**config.mk**
```make
export PLATFORM = asap7
export DESIGN_NAME = bus_matrix_input_stage
export DESIGN_NICKNAME = d
export VERILOG_FILES = /design/src/rtl/bus_matrix_input_stage.sv
export SDC_FILE = /design/constraint.sdc
export NUM_CORES = 1
export LEC_CHECK = 0
export BUFFER_PORTS_ARGS = -buffer_cell BUFx2_ASAP7_75t_R
export CAP_MARGIN = 0
export CORE_ASPECT_RATIO = 0.6
export CORE_MARGIN = 1.5
export CORE_UTILIZATION = 53
export CORNER = WC
export DETAILED_ROUTE_END_ITERATION = 10
export PLACE_DENSITY = 0.88
export SLEW_MARGIN = 40
export SYNTH_ARGS = -nofsm -noshare
export SYNTH_HDL_FRONTEND = slang
export SYNTH_SLANG_ARGS = --single-unit
```
**constraint.sdc**
```tcl
# times in ps, capacitances in fF
create_clock -name HCLK -period 342 [get_ports HCLK]
set_input_delay 17.1 -clock HCLK [delete_from_list [all_inputs] [get_ports HCLK]]
set_output_delay 17.1 -clock HCLK [all_outputs]
set_load 5 [all_outputs]
```
**src/rtl/bus_matrix_input_stage.sv**
```systemverilog
// Per-master input stage of the AHB bus matrix. It forwards the live address phase to the output
// stages and holds the transfer while no output stage grants it, stalling the master meanwhile.
module bus_matrix_input_stage #(
  parameter int unsigned ADDR_WIDTH = 32
) (
  input  logic                  HCLK,
  input  logic                  HRESETn,
  input  logic                  HSELS,
  input  logic [ADDR_WIDTH-1:0] HADDRS,
  input  logic [1:0]            HTRANSS,
  input  logic                  HWRITES,
  input  logic [2:0]            HSIZES,
  input  logic [2:0]            HBURSTS,
  input  logic [3:0]            HPROTS,
  input  logic                  HMASTLOCKS,
  input  logic                  HREADYS,
  input  logic                  active_trans,
  input  logic                  HREADYM,
  input  logic                  HRESPM,
  output logic                  HREADYOUTS,
  output logic                  HRESPS,
  output logic                  sel_trans,
  output logic                  trans_pend,
  output logic [ADDR_WIDTH-1:0] HADDRI,
  output logic [1:0]            HTRANSI,
  output logic                  HWRITEI,
  output logic [2:0]            HSIZEI,
  output logic [2:0]            HBURSTI,
  output logic [3:0]            HPROTI,
  output logic                  HMASTLOCKI
);

  typedef enum logic [1:0] {StIdle, StData, StPend} state_e;

  state_e                state_q, state_d;
  logic [ADDR_WIDTH-1:0] addr_q;
  logic [1:0]            trans_q;
  logic                  write_q;
  logic [2:0]            size_q;
  logic [2:0]            burst_q;
  logic [3:0]            prot_q;
  logic                  lock_q;
  logic                  trans_valid;
  logic                  pend;
  logic                  hold_en;

  assign trans_valid = HSELS & HTRANSS[1] & HREADYS;
  assign pend        = (state_q == StPend);
  // The held copy must stay frozen until an output stage takes it.
  assign hold_en     = HSELS & HREADYS & ~pend;

  always_ff @(posedge HCLK or negedge HRESETn) begin
    if (!HRESETn) begin
      state_q <= StIdle;
    end else begin
      state_q <= state_d;
    end
  end

  always_ff @(posedge HCLK or negedge HRESETn) begin
    if (!HRESETn) begin
      addr_q  <= '0;
      trans_q <= 2'b00;
      write_q <= 1'b0;
      size_q  <= 3'b000;
      burst_q <= 3'b000;
      prot_q  <= 4'b0000;
      lock_q  <= 1'b0;
    end else if (hold_en) begin
      addr_q  <= HADDRS;
      trans_q <= HTRANSS;
      write_q <= HWRITES;
      size_q  <= HSIZES;
      burst_q <= HBURSTS;
      prot_q  <= HPROTS;
      lock_q  <= HMASTLOCKS;
    end
  end

  always_comb begin
    state_d = state_q;
    unique case (state_q)
      StIdle, StData: begin
        if (HREADYS) begin
          if (trans_valid) begin
            state_d = active_trans ? StData : StPend;
          end else begin
            state_d = StIdle;
          end
        end
      end
      StPend: begin
        if (active_trans & HREADYM) begin
          state_d = StData;
        end
      end
      default: state_d = StIdle;
    endcase
  end

  always_comb begin
    HREADYOUTS = 1'b1;
    HRESPS     = 1'b0;
    unique case (state_q)
      StData: begin
        HREADYOUTS = HREADYM;
        HRESPS     = HRESPM;
      end
      StPend: begin
        HREADYOUTS = 1'b0;
      end
      default: begin
        HREADYOUTS = 1'b1;
        HRESPS     = 1'b0;
      end
    endcase
  end

  // BUSY is forwarded as a request so the arbiter keeps the burst on this port.
  assign trans_pend = pend;
  assign sel_trans  = pend | (HSELS & (HTRANSS != 2'b00));
  assign HADDRI     = pend ? addr_q  : HADDRS;
  assign HTRANSI    = pend ? trans_q : (HSELS ? HTRANSS : 2'b00);
  assign HWRITEI    = pend ? write_q : HWRITES;
  assign HSIZEI     = pend ? size_q  : HSIZES;
  assign HBURSTI    = pend ? burst_q : HBURSTS;
  assign HPROTI     = pend ? prot_q  : HPROTS;
  assign HMASTLOCKI = pend ? lock_q  : HMASTLOCKS;

endmodule
```
**asap7_excerpts/config.mk**
```make
# From asap7/config.mk (excerpt)
# The design's config.mk overrides what is set with ?=.
export DONT_USE_CELLS          = *x1p*_ASAP7* *xp*_ASAP7*
export DONT_USE_CELLS          += SDF* ICG*
export PLACE_DENSITY ?= 0.60
export MIN_ROUTING_LAYER       ?= M2
export MIN_CLK_ROUTING_LAYER   ?= M4
export MAX_ROUTING_LAYER       ?= M7
```
**asap7_excerpts/tech.lef**
```lef
# From asap7/lef/asap7_tech_1x_201209.lef (excerpt)
LAYER M2
  TYPE ROUTING ;
  DIRECTION HORIZONTAL ;
  WIDTH 0.018 ;
  PITCH 0.045 0.036 ;
END M2
LAYER M3
  TYPE ROUTING ;
  DIRECTION VERTICAL ;
  PITCH 0.036 ;
  WIDTH 0.018 ;
END M3
LAYER M4
  TYPE ROUTING ;
  DIRECTION HORIZONTAL ;
  PITCH 0.048 ;
  WIDTH 0.024 ;
END M4
LAYER M5
  TYPE ROUTING ;
  DIRECTION VERTICAL ;
  PITCH 0.048 ;
  WIDTH 0.024 ;
END M5
LAYER M6
  TYPE ROUTING ;
  DIRECTION HORIZONTAL ;
  PITCH 0.064 ;
  WIDTH 0.032 ;
END M6
LAYER M7
  TYPE ROUTING ;
  DIRECTION VERTICAL ;
  PITCH 0.064 ;
  WIDTH 0.032 ;
  TYPE ROUTING ;
  DIRECTION VERTICAL ;
END M7
# From asap7/lef/asap7sc7p5t_28_R_1x_220121a.lef (excerpt)
SITE asap7sc7p5t
  CLASS CORE ;
  SIZE 0.054 BY 0.270 ;
END asap7sc7p5t
```
**asap7_excerpts/setRC.tcl**
```tcl
# From asap7/setRC.tcl (excerpt)
# Resistance in kohm and capacitance in fF, per um of wire. Final timing uses extracted values instead.
set_layer_rc -layer M2 -resistance 4.62311E-02 -capacitance 1.84542E-01
set_layer_rc -layer M3 -resistance 3.63251E-02 -capacitance 1.53955E-01
set_layer_rc -layer M4 -resistance 2.03083E-02 -capacitance 1.89434E-01
set_layer_rc -layer M5 -resistance 1.93005E-02 -capacitance 1.71593E-01
set_layer_rc -layer M6 -resistance 1.18619E-02 -capacitance 1.76146E-01
set_layer_rc -layer M7 -resistance 1.25311E-02 -capacitance 1.47030E-01
set_wire_rc -signal -resistance 3.23151E-02 -capacitance 1.73323E-01
set_wire_rc -clock -resistance 5.13971E-02 -capacitance 1.44549E-01
```
**asap7_excerpts/cells.lib**
```liberty
/* An excerpt, not the whole library; the values are those that the flow read. It holds, for a
   selection of cell families, the type with the most instances after synthesis (run 1). Some cells
   of the worst setup path after layout (run 1) are included. Delay tables are given for some arcs
   of that path. The other tables are samples, cut to their first index points. All files have the
   units and conditions of the first. Everything else is left out. */
/* asap7/lib/NLDM/asap7sc7p5t_AO_RVT_SS_nldm_211120.lib.gz */
library (asap7sc7p5t_AO_RVT_SS_nldm_211120) {
  delay_model : table_lookup;
  capacitive_load_unit (1,ff);
  leakage_power_unit : "1pW";
  time_unit : "1ps";
  voltage_unit : "1V";
  nom_temperature : 100;
  nom_voltage : 0.63;
  operating_conditions (PVT_0P63V_100C) {
    process : 1;
    temperature : 100;
    voltage : 0.63;
  }
  cell (AO21x1_ASAP7_75t_R) {
    area : 0.08748;
    leakage_power () {
      value : 1595.57;
    }
    pin (Y) {
      direction : output;
      function : "(A1 * A2) + (B)";
    }
    pin (A1) {
      direction : input;
      capacitance : 0.514506;
      rise_capacitance : 0.514506;
      fall_capacitance : 0.50706;
    }
    pin (A2) {
      direction : input;
      capacitance : 0.528252;
      rise_capacitance : 0.528014;
      fall_capacitance : 0.528252;
    }
    pin (B) {
      direction : input;
      capacitance : 0.529141;
      rise_capacitance : 0.525341;
      fall_capacitance : 0.529141;
    }
  }
}
/* asap7/lib/NLDM/asap7sc7p5t_INVBUF_RVT_SS_nldm_220122.lib.gz */
library (asap7sc7p5t_INVBUF_RVT_SS_nldm_211120) {
  lu_table_template (delay_template_7x7_x1) {
    variable_1 : input_net_transition;
    variable_2 : total_output_net_capacitance;
  }
  cell (INVx3_ASAP7_75t_R) {
    area : 0.0729;
    pin (Y) {
      direction : output;
      function : "!A";
      timing () {
        related_pin : "A";
        timing_sense : negative_unate;
        timing_type : combinational;
        cell_rise (delay_template_7x7_x1) {
          index_1 ("5, 10, 20, 40, 80, 160, 320");
          index_2 ("1.44, 2.88, 5.76, 11.52, 23.04, 46.08, 92.16");
          values ( \
            "7.89883, 11.0951, 17.2875, 29.6614, 54.2702, 103.538, 201.881", \
            "9.6285, 12.7958, 19.0848, 31.4124, 56.0521, 105.197, 203.59", \
            "12.6526, 16.4988, 22.6516, 35.0887, 59.7013, 108.839, 207.188", \
            "16.6741, 22.0196, 30.0672, 42.6919, 67.225, 116.441, 214.339", \
            "21.7425, 29.1648, 40.5314, 56.9898, 82.3563, 130.745, 229.26", \
            "28.1855, 38.4913, 54.226, 77.2966, 110.864, 160.448, 259.1", \
            "36.462, 50.1739, 71.7124, 103.946, 150.707, 218.588, 320.473" \
          );
        }
      }
    }
    pin (A) {
      direction : input;
      capacitance : 1.64217;
      rise_capacitance : 1.64217;
      fall_capacitance : 1.6398;
    }
  }
}
/* asap7/lib/NLDM/asap7sc7p5t_OA_RVT_SS_nldm_211120.lib.gz */
library (asap7sc7p5t_OA_RVT_SS_nldm_211120) {
  cell (OA211x2_ASAP7_75t_R) {
    area : 0.11664;
    leakage_power () {
      value : 2244.72;
    }
    pin (Y) {
      direction : output;
      function : "(A1 * B * C) + (A2 * B * C)";
    }
    pin (A1) {
      direction : input;
      capacitance : 0.452518;
      rise_capacitance : 0.450054;
      fall_capacitance : 0.452518;
    }
    pin (A2) {
      direction : input;
      capacitance : 0.481403;
      rise_capacitance : 0.481403;
      fall_capacitance : 0.480953;
    }
    pin (B) {
      direction : input;
      capacitance : 0.364942;
      rise_capacitance : 0.364942;
      fall_capacitance : 0.359935;
    }
    pin (C) {
      direction : input;
      capacitance : 0.375156;
      rise_capacitance : 0.375156;
      fall_capacitance : 0.368269;
    }
  }
}
/* asap7/lib/NLDM/asap7sc7p5t_SEQ_RVT_SS_nldm_220123.lib */
library (asap7sc7p5t_SEQ_RVT_SS_nldm_220123) {
  power_lut_template (passive_power_template_7x1) {
    variable_1 : input_transition_time;
  }
  cell (DFFASRHQNx1_ASAP7_75t_R) {
    area : 0.37908;
    leakage_power () {
      value : 4004.39;
    }
    pin (QN) {
      direction : output;
      function : "IQN";
    }
    pin (CLK) {
      direction : input;
      capacitance : 0.433982;
      rise_capacitance : 0.433982;
      fall_capacitance : 0.433396;
      internal_power () {
        when : "(!D * !RESETN * !SETN * !QN)";
        rise_power (passive_power_template_7x1) {
          index_1 ("5, 10, 20");
          values ( \
            "0.212268, 0.210696, 0.208206" \
          );
        }
      }
    }
    pin (D) {
      direction : input;
      capacitance : 0.527811;
      rise_capacitance : 0.527811;
      fall_capacitance : 0.521693;
    }
    pin (RESETN) {
      direction : input;
      capacitance : 0.704025;
      rise_capacitance : 0.704025;
      fall_capacitance : 0.701066;
    }
    pin (SETN) {
      direction : input;
      capacitance : 1.02641;
      rise_capacitance : 1.02641;
      fall_capacitance : 1.0259;
    }
    ff (IQN,IQNN) {
      clear : "!SETN";
      clocked_on : "CLK";
      next_state : "!D";
      preset : "!RESETN";
    }
  }
}
/* asap7/lib/NLDM/asap7sc7p5t_SIMPLE_RVT_SS_nldm_211120.lib.gz */
library (asap7sc7p5t_SIMPLE_RVT_SS_nldm_211120) {
  lu_table_template (delay_template_7x7_x1) {
    variable_1 : input_net_transition;
    variable_2 : total_output_net_capacitance;
  }
  cell (AND3x1_ASAP7_75t_R) {
    area : 0.08748;
    pin (Y) {
      direction : output;
      function : "(A * B * C)";
      timing () {
        related_pin : "B";
        timing_sense : positive_unate;
        timing_type : combinational;
        cell_rise (delay_template_7x7_x1) {
          index_1 ("5, 10, 20, 40, 80, 160, 320");
          index_2 ("0.72, 1.44, 2.88, 5.76, 11.52, 23.04, 46.08");
          values ( \
            "33.6569, 39.564, 49.8215, 68.7837, 105.788, 179.452, 326.543", \
            "34.9345, 40.8306, 51.0762, 70.0418, 107.052, 180.686, 327.81", \
            "37.3614, 43.2361, 53.491, 72.458, 109.476, 183.121, 330.244", \
            "42.0792, 47.922, 58.1606, 77.1528, 114.174, 187.835, 334.959", \
            "49.7232, 55.8127, 66.2877, 85.4191, 122.484, 196.174, 343.306", \
            "61.1258, 67.4347, 78.0918, 97.4716, 134.817, 208.641, 355.692", \
            "77.8002, 84.6738, 95.8631, 115.464, 152.936, 227.205, 374.672" \
          );
        }
      }
    }
    pin (A) {
      direction : input;
      capacitance : 0.548668;
      rise_capacitance : 0.547046;
      fall_capacitance : 0.548668;
    }
    pin (B) {
      direction : input;
      capacitance : 0.511133;
      rise_capacitance : 0.511133;
      fall_capacitance : 0.501984;
    }
    pin (C) {
      direction : input;
      capacitance : 0.510343;
      rise_capacitance : 0.510343;
      fall_capacitance : 0.499426;
    }
  }
}
```
Word level (Yosys, flattened, before mapping)
Index checks and enable logic that the tools add are counted.
{"block": "classes", "add_sub_neg": 0, "mul": 0, "div": 0, "magnitude_cmp": 0, "eq_ne": 4, "shifts": 0, "n_mux": 15, "n_bitwise": 8, "n_reduce_logical": 4}
{"cell": "$mux 32", "count": 1}
{"cell": "$mux 2", "count": 6}
{"cell": "$and 1x1->1", "count": 6}
{"cell": "$mux 3", "count": 2}
{"cell": "$mux 4", "count": 1}
{"cell": "$pmux 2 s2", "count": 1}
{"cell": "$mux 1", "count": 3}
{"cell": "$eq 2x1->1 const B", "count": 1}
{"cell": "$eq 2x2->1 const B", "count": 1}
{"cell": "$logic_not 2->1", "count": 1}
{"cell": "$ne 2x1->1 const B", "count": 1}
{"cell": "$ne 2x2->1 const B", "count": 1}
{"cell": "$pmux 1 s2", "count": 1}
{"cell": "$reduce_and 2->1", "count": 1}
{"cell": "$reduce_bool 2->1", "count": 1}
{"cell": "$reduce_or 2->1", "count": 1}
{"cell": "$not 1->1", "count": 1}
{"cell": "$or 1x1->1", "count": 1}
{"block": "totals", "reg_bits": 48, "latchBits": 0, "ramBits": 0, "romBits": 0, "input_bits": 53, "wordCells": 39, "memories": 0}

Depth between registers and ports, before layout
Gate-level depths: netlist (run 1).
{"block": "logic_depth", "depth_word": 5, "ltp_mapped": 6}

Worst setup path before layout (run 1)
OpenSTA, ideal clock, no wires.
{"block": "synth_timing", "path_type": "reg-to-output", "start": "register state_q[0]", "end": "output HREADYOUTS", "arrival_time_ps": 309.4, "path_slack_ps": 15.5, "path_stages_with_launch": 5, "n_path_buf": 2, "path_cell_list": "DFFASRHQNx1 BUFx2 BUFx2 OR3x1 AND2x2"}
{"block": "synth_between", "elab_chain_len": 2, "elab_cells_between_ends": 3}
{"element": "start, declared", "line": "35", "source": "state_e state_q, state_d;"}
{"element": "start signal, assigned", "line": "54", "source": "state_q <= StIdle;"}
{"element": "start signal, assigned", "line": "56", "source": "state_q <= state_d;"}
{"element": "$eq 2x2->1 or $eq 2x1->1 (tied branches)", "line": "104", "source": "unique case (state_q)"}
{"element": "$pmux 1 s2 (*)", "line": "104"}
{"element": "end, declared", "line": "20", "source": "output logic HREADYOUTS,"}
Every way passes the cells marked *; elsewhere a longest branch is shown, timed or not.

Worst setup path after layout (run 1)
{"block": "layout_timing", "start": "register state_q[1]", "end": "output HADDRI[8]"}
{"block": "layout_between", "elab_chain_len": 2}
{"element": "$eq 2x2->1", "line": "48", "source": "assign pend = (state_q == StPend);"}
{"element": "$mux 32", "line": "122", "source": "assign HADDRI = pend ? addr_q : HADDRS;"}
{"element": "end, declared", "line": "24", "source": "output logic [ADDR_WIDTH-1:0] HADDRI,"}
Every way passes these cells.

The excerpt's cells in the synthesized netlist (run 1)
{"cell_type": "AO21x1", "count": 53, "total_area_um2": 4.636}
{"cell_type": "DFFASRHQNx1", "count": 48, "total_area_um2": 18.196}
{"cell_type": "OA211x2", "count": 48, "total_area_um2": 5.599}
{"cell_type": "AND3x1", "count": 45, "total_area_um2": 3.937}
{"cell_type": "INVx3", "count": 2, "total_area_um2": 0.146}
{"cell_type": "types not in the excerpt (18)", "count": 138, "total_area_um2": 11.081}
{"cell_type": "total", "count": 334, "total_area_um2": 43.594}

Worst setup path after layout (run 1), arc by arc
Loads are pin plus wire capacitance. Wire resistance can move a delay away from a plain table lookup.
{"block": "layout_path_start", "path_type": "reg-to-output", "launch_clock_arrival_ps": 81.2}
{"cell_type": "DFFASRHQNx1", "arc": "CLK to QN", "edges": "rise to fall", "input_wire_delay_ps": 0.0, "input_transition_ps": 36.2, "load_fF": 2.97, "arc_delay_ps": 115.6, "t_out_ps": 196.8}
{"cell_type": "INVx3", "arc": "A to Y", "edges": "fall to rise", "input_wire_delay_ps": 0.2, "input_transition_ps": 61.1, "load_fF": 5.71, "arc_delay_ps": 35.2, "t_out_ps": 232.1}
{"cell_type": "BUFx6f", "arc": "A to Y", "edges": "rise to rise", "input_wire_delay_ps": 0.4, "input_transition_ps": 43.1, "load_fF": 11.77, "arc_delay_ps": 43.2, "t_out_ps": 275.8}
{"cell_type": "AND3x1", "arc": "B to Y", "edges": "rise to rise", "input_wire_delay_ps": 2.0, "input_transition_ps": 36.4, "load_fF": 0.84, "arc_delay_ps": 42.2, "t_out_ps": 320.0}
{"cell_type": "AO21x1", "arc": "B to Y", "edges": "rise to rise", "input_wire_delay_ps": 0.1, "input_transition_ps": 21.8, "load_fF": 0.73, "arc_delay_ps": 25.6, "t_out_ps": 345.6}
{"cell_type": "BUFx2", "arc": "A to Y", "edges": "rise to rise", "input_wire_delay_ps": 0.1, "input_transition_ps": 17.3, "load_fF": 5.33, "arc_delay_ps": 42.1, "t_out_ps": 387.9}
{"block": "layout_capture", "arrival_time_ps": 388.4, "required_ps": 324.9, "path_slack_ps": -63.5}

==> results.json, run 1 <==
{
  "status": "finished with violations",
  "violations": "negative setup slack",
  "core_area_um2": 78.7,
  "setup_viol": 50,
  "reg2reg_from": "state_q[1]$_DFFE_PN0P_",
  "fp.dieW_um": 14.7,
  "routed_via_density": 7.27,
  "stdcell_area_um2": 56.4,
  "drt_first_pass_iters": 4,
  "fmax_ghz": 2.47,
  "clk_pin_slew_worst_paths_ps": 39,
  "drt_iter0_markers": 141,
  "hold_ws_ps": 4.94,
  "avgSynthCellArea_um2": 0.131,
  "ys_seq_area_share_pct": 41.7,
  "ant_nets": 0,
  "clockBufferDepth": 2,
  "drv_slew": 0,
  "crit_fanout": 16,
  "htreeDepth": 2,
  "grt_first_pass_wirelength_mm": 1.80,
  "cap_violations": 0,
  "dieArea_um2": 147,
  "skew_ps": 2.83,
  "die_y_um": 10.0,
  "dp_hpwl_um": 789,
  "rows": 25,
  "reg2reg_to": "addr_q[22]$_DFFE_PN0P_",
  "synthDistinctLibCells": 23,
  "crit_type": "reg2out",
  "clock-sinks": 48,
  "clockRootBuffer": "BUFx4",
  "clock_latency_ps": 81,
  "p_leak_nw": 631,
  "setup_ws_ps": -63.5,
  "syn_area_um2": 43.6,
  "grt_max_degree": 41,
  "worstPathArrival_ps": 388,
  "finalCritPeriodShare_pct": 119,
  "track_usage_pct": 9.41,
  "placed_area_um2": 52.9,
  "place.port_buffers": 102,
  "drt-total-wl_mm": 1.14,
  "power_density_nw_per_um2": 7240,
  "postSynthCellCount": 334,
  "ys_warn_count": 1,
  "area.sequential_um2": 18.2,
  "cts_buffers": 5,
  "layout_commonest_cell": "BUFx2",
  "r2r_slack_ps": 10,
  "hold_viol_final": 0,
  "drive_gt1_share_pct": 48.9,
  "ys_ff_latch": 48,
  "rsz0062_at_grt": "true",
  "fin_crit_ps": 405,
  "end_kind": "output pin",
  "nFillCells": 405,
  "cts_tree": "built",
  "ir_worst_vdd_uv": 2670,
  "cp.required_ps": 325,
  "antenna_cells": 0,
  "r2r_cells": 4,
  "drc": 0,
  "wl_per_cell_um": 2.12,
  "grt_pass1_vias": 3574,
  "grt_overflow": 0,
  "gp_congestion": 0.526,
  "start_util_pct": 55.4,
  "vias": 3916,
  "tightest_slew_ps": 116,
  "slew_headroom_pct": 63.7,
  "multi_input_area_um2": 19.7,
  "ios": 103,
  "hp-class": "in2async",
  "syn_to_final_growth_pct": 29.3,
  "critPathLaunchType": "register",
  "nets": 541,
  "layout_common_cells": "BUFx2 (86), AO21x1 (53), OA211x2 (48), DFFASRHQNx1 (48), TIEHIx1 (48)"
}
-- logic make-up (layout without fill, tap and decap cells) --
family,after synthesis,after routing,share of synthesized area (%)
AO/OA/AOI/OAI,146,146,34.1
flip-flops,48,48,41.7
other,1,48,0.100
buffers and inverters,86,194,13.2
AND/OR/NAND/NOR,53,53,10.8
-- per-stage QoR --
stage / std cells / worst slack, ps / TNS [ps] / power (mW) / util [%]
6_report: 539 / -63.5 / -2790 / 0.408 / 71.6
3_3_place_gp: 513 / 21.7 / 0 / 0.319 / 67.2
5_1_grt: 539 / -79.7 / -3604 / 0.420 / 71.6
2_1_floorplan: 381 / 15.5 / 0 / 0.283 / -
3_5_place_dp: 513 / 13.9 / 0 / 0.322 / 67.2
4_1_cts: 537 / -62.2 / -2779 / 0.405 / 71.3
-- worst max path at each step --
stage                           start                     end  slack, ps  cells past startpoint
6_report       state_q[1]$_DFFE_PN0P_               HADDRI[8]        -63                      5
5_1_grt        state_q[1]$_DFFE_PN0P_              HTRANSI[1]        -80                      6
4_1_cts        state_q[1]$_DFFE_PN0P_              HADDRI[13]        -62                      5
3_5_place_dp   state_q[0]$_DFFE_PN0P_              HADDRI[18]         14                      4
3_3_place_gp   state_q[0]$_DFFE_PN0P_  addr_q[30]$_DFFE_PN0P_         22                      4
2_1_floorplan  state_q[0]$_DFFE_PN0P_              HREADYOUTS         16                      4
-- report_power, final --
part	leakage, nW	switching, mW	internal [mW]
clock	13.4	0.0396	0.0328
sequential	110	0.00711	0.136
combinational	507	0.106	0.0862
-- routing by layer --
metal | part of all wire, % | wire length, µm | global-route usage, % | vias to the layer above
M5 | 3.7 | 42 | 2.47 | 3
M7 | 0 | 0 | 0 | -
M6 | 0.18 | 2 | 0 | 0
M2 | 33 | 376 | 22.1 | 2023
M1 | - | - | - | 1420
M4 | 18 | 204 | 3.73 | 59
M3 | 45 | 515 | 17.7 | 411
-- worst max-delay path: stages, from the launching register on --
cell and delay (ps):
DFFASRHQNx1 116, INVx3 35, BUFx6f 43, AND3x1 42
AO21x1 26, BUFx2 42
-- area by class of cell --
class / count / share of cell area [%]
multi-input cells: 199 / 34.9
flip-flops and latches: 48 / 32.3
repair buffers: 136 / 20.8
inverters: 50 / 4.19
tie cells: 48 / 3.72
well taps: 50 / 2.59
clock buffers: 8 / 1.47
-- sequential cells by signal (all words and copies together) (netlist names) --
register and count:
lock_q 1, prot_q 4, burst_q 3, size_q 3, trans_q 2, write_q 1, state_q 2, addr_q 32
-- Yosys cell counts --
master	count	share of area [%]
INVx3	2	0.33
INVx2	1	0.13
AO21x1	53	11
BUFx3	9	1.8
AND4x1	2	0.47
AND2x2	1	0.20
BUFx6f	5	1.7
TIEHIx1	1	0.10
BUFx12f	1	0.60
OAI21x1	3	0.80
BUFx4f	4	1.1
DFFASRHQNx1	48	42
AND2x4	1	0.33
AND3x1	45	9.0
BUFx2	17	2.8
AO32x1	1	0.27
NOR2x1	1	0.20
OA211x2	48	13
NAND2x1	2	0.40
OR3x1	1	0.20
INVx1	47	4.7
AO21x2	40	9.4
OA21x2	1	0.23
-- timing repair --
item,CTS,global route
gates resized for setup,57,4
endpoints found under the hold margin,19,0
endpoints found under the setup margin,50,50
cloned,4,0
setup buffers,2,2
pin swaps,2,7
hold buffers,10,0
Note: power is estimated with default switching activity, not from simulation.
==> run 2, diff against run 1 <==
MAX_ROUTING_LAYER = M5   (was not set)
==> results.json, run 2 (synthesis gave the netlist of run 1 again) <==
{
  "clockBufferDepth": 2,
  "cts_tree": "built",
  "syn_to_final_growth_pct": 33.7,
  "p_leak_nw": 694,
  "cts_buffers": 5,
  "hp-class": "in2async",
  "hold_viol_final": 0,
  "htreeDepth": 2,
  "cap_violations": 0,
  "wl_per_cell_um": 2.38,
  "status": "finished with violations",
  "ant_nets": 0,
  "layout_common_cells": "BUFx2 (77), AO21x1 (53), OA211x2 (48), DFFASRHQNx1 (48), TIEHIx1 (48)",
  "drt_first_pass_iters": 4,
  "start_util_pct": 55.4,
  "crit_type": "reg2out",
  "routed_via_density": 7.50,
  "power_uw": 412,
  "wl_m3_um": 587,
  "die_y_um": 10.0,
  "grt_first_pass_wirelength_mm": 1.90,
  "slew_headroom_pct": 52.3,
  "nFillCells": 351,
  "vias": 4118,
  "gp_congestion": 0.592,
  "antenna_cells": 0,
  "place.port_buffers": 102,
  "power_density_nw_per_um2": 7070,
  "m2Wirelength_um": 408,
  "dp_hpwl_um": 808,
  "drc": 0,
  "rows": 25,
  "drive_gt1_share_pct": 49.9,
  "nets": 553,
  "largest_registers": "addr_q: 32 flops, prot_q: 4 flops",
  "skew_ps": 4.57,
  "drv_slew": 0,
  "cp.required_ps": 325,
  "wl_m4_um": 248,
  "ios": 103,
  "grt_max_degree": 41,
  "clock_latency_ps": 83,
  "clk_pin_slew_worst_paths_ps": 38,
  "grt_overflow": 0,
  "finalCritPeriodShare_pct": 122,
  "grt_pass1_vias": 3709,
  "fmax_ghz": 2.39,
  "tightest_slew_ps": 153,
  "final_cells": 549,
  "violations": "negative setup slack",
  "crit_fanout": 5,
  "setup_viol": 97,
  "largest_register_ffs": 32,
  "area.sequential_um2": 18.2,
  "critPathLaunchType": "register",
  "final_core_util_pct": 74.0,
  "rsz0062_at_grt": "true",
  "end_kind": "output pin",
  "ir_worst_vdd_uv": 2140,
  "top_register": "addr_q",
  "multi_input_area_um2": 19.7,
  "clock-sinks": 48,
  "core_area_um2": 78.7,
  "worstPathArrival_ps": 401,
  "layout_commonest_cell": "BUFx2",
  "track_usage_pct": 13.1,
  "drt_iter0_markers": 113,
  "drt-total-wl_mm": 1.31,
  "fin_crit_ps": 419,
  "fp.dieW_um": 14.7,
  "dieArea_um2": 147,
  "clockRootBuffer": "BUFx4",
  "dp_cells": 513,
  "setup_ws_ps": -76.5
}
==> run 2: report_power, final <==
part | switching [mW] | internal, mW
registers | 0.00762 | 0.136
logic | 0.111 | 0.0950
clock network | 0.0396 | 0.0218
total | 0.159 | 0.253
==> run 2: routing by layer <==
| layer | up-vias | share of wire [%] | global-route usage (%) |
|---|---|---|---|
| M1 | 1442 | - | - |
| M3 | 518 | 45 | 19.1 |
| M2 | 2093 | 31 | 23.0 |
| M4 | 65 | 19 | 3.92 |
| M5 | 0 | 4.8 | 3.16 |
| M6 | 0 | 0 | - |
| M7 | - | 0 | - |
==> run 2: layout make-up <==
class                   instances  area share (%)
multi-input cells             199            33.8
flip-flops and latches         48            31.2
repair buffers                148            23.9
inverters                      50            3.98
tie cells                      48            3.60
well taps                      50            2.50
clock buffers                   5           0.876
clock inverters                 1           0.125
==> run 2: worst max-delay path, cell delays in order (launching register included) <==
cell,delay (ps)
DFFASRHQNx1,107
INVx3,37
NAND2x2,46
BUFx6f,42
INVx4,13
AO21x1,32
BUFx3,37
==> run 2: timing repair <==
| item | in CTS | in global routing |
|---|---|---|
| hold endpoints to repair | 24 | 0 |
| hold buffers | 10 | 0 |
| gates cloned | 5 | 5 |
| pin swaps | 44 | 6 |
| setup endpoints to repair | 50 | 97 |
| gates resized for setup | 69 | 25 |
| setup buffers | 9 | 2 |
==> run 2: final timing paths <==
path | start | endpoint | slack, ps | cells after the start
max in group asynchronous | HRESETn | prot_q[1]$_DFFE_PN0P_ | 276 | 4
setup reg to reg | state_q[0]$_DFFE_PN0P_ | addr_q[31]$_DFFE_PN0P_ | -71 | 9
setup / recovery | state_q[1]$_DFFE_PN0P_ | HTRANSI[1] | -77 | 6
hold reg to reg | addr_q[3]$_DFFE_PN0P_ | addr_q[3]$_DFFE_PN0P_ | 102 | 2
min in group HCLK | HADDRS[7] | addr_q[7]$_DFFE_PN0P_ | 8 | 3
hold / removal | HRESETn | addr_q[15]$_DFFE_PN0P_ | 5 | 4
==> run 2: through the flow <==
step | setup TNS [ps] | setup WS, ps | hold WS (ps) | instance area [µm²]
6_report | -5891 | -76.5 | 5.25 | 58.3
5_1_grt | -6646 | -85.2 | 5.81 | 58.3
4_1_cts | -4045 | -64.4 | 7.47 | 56.7
3_5_place_dp | 0 | 10.6 | 51.1 | 52.9
3_3_place_gp | 0 | 21.2 | 48.4 | 52.9
2_1_floorplan | 0 | 15.5 | -11.1 | 45.7
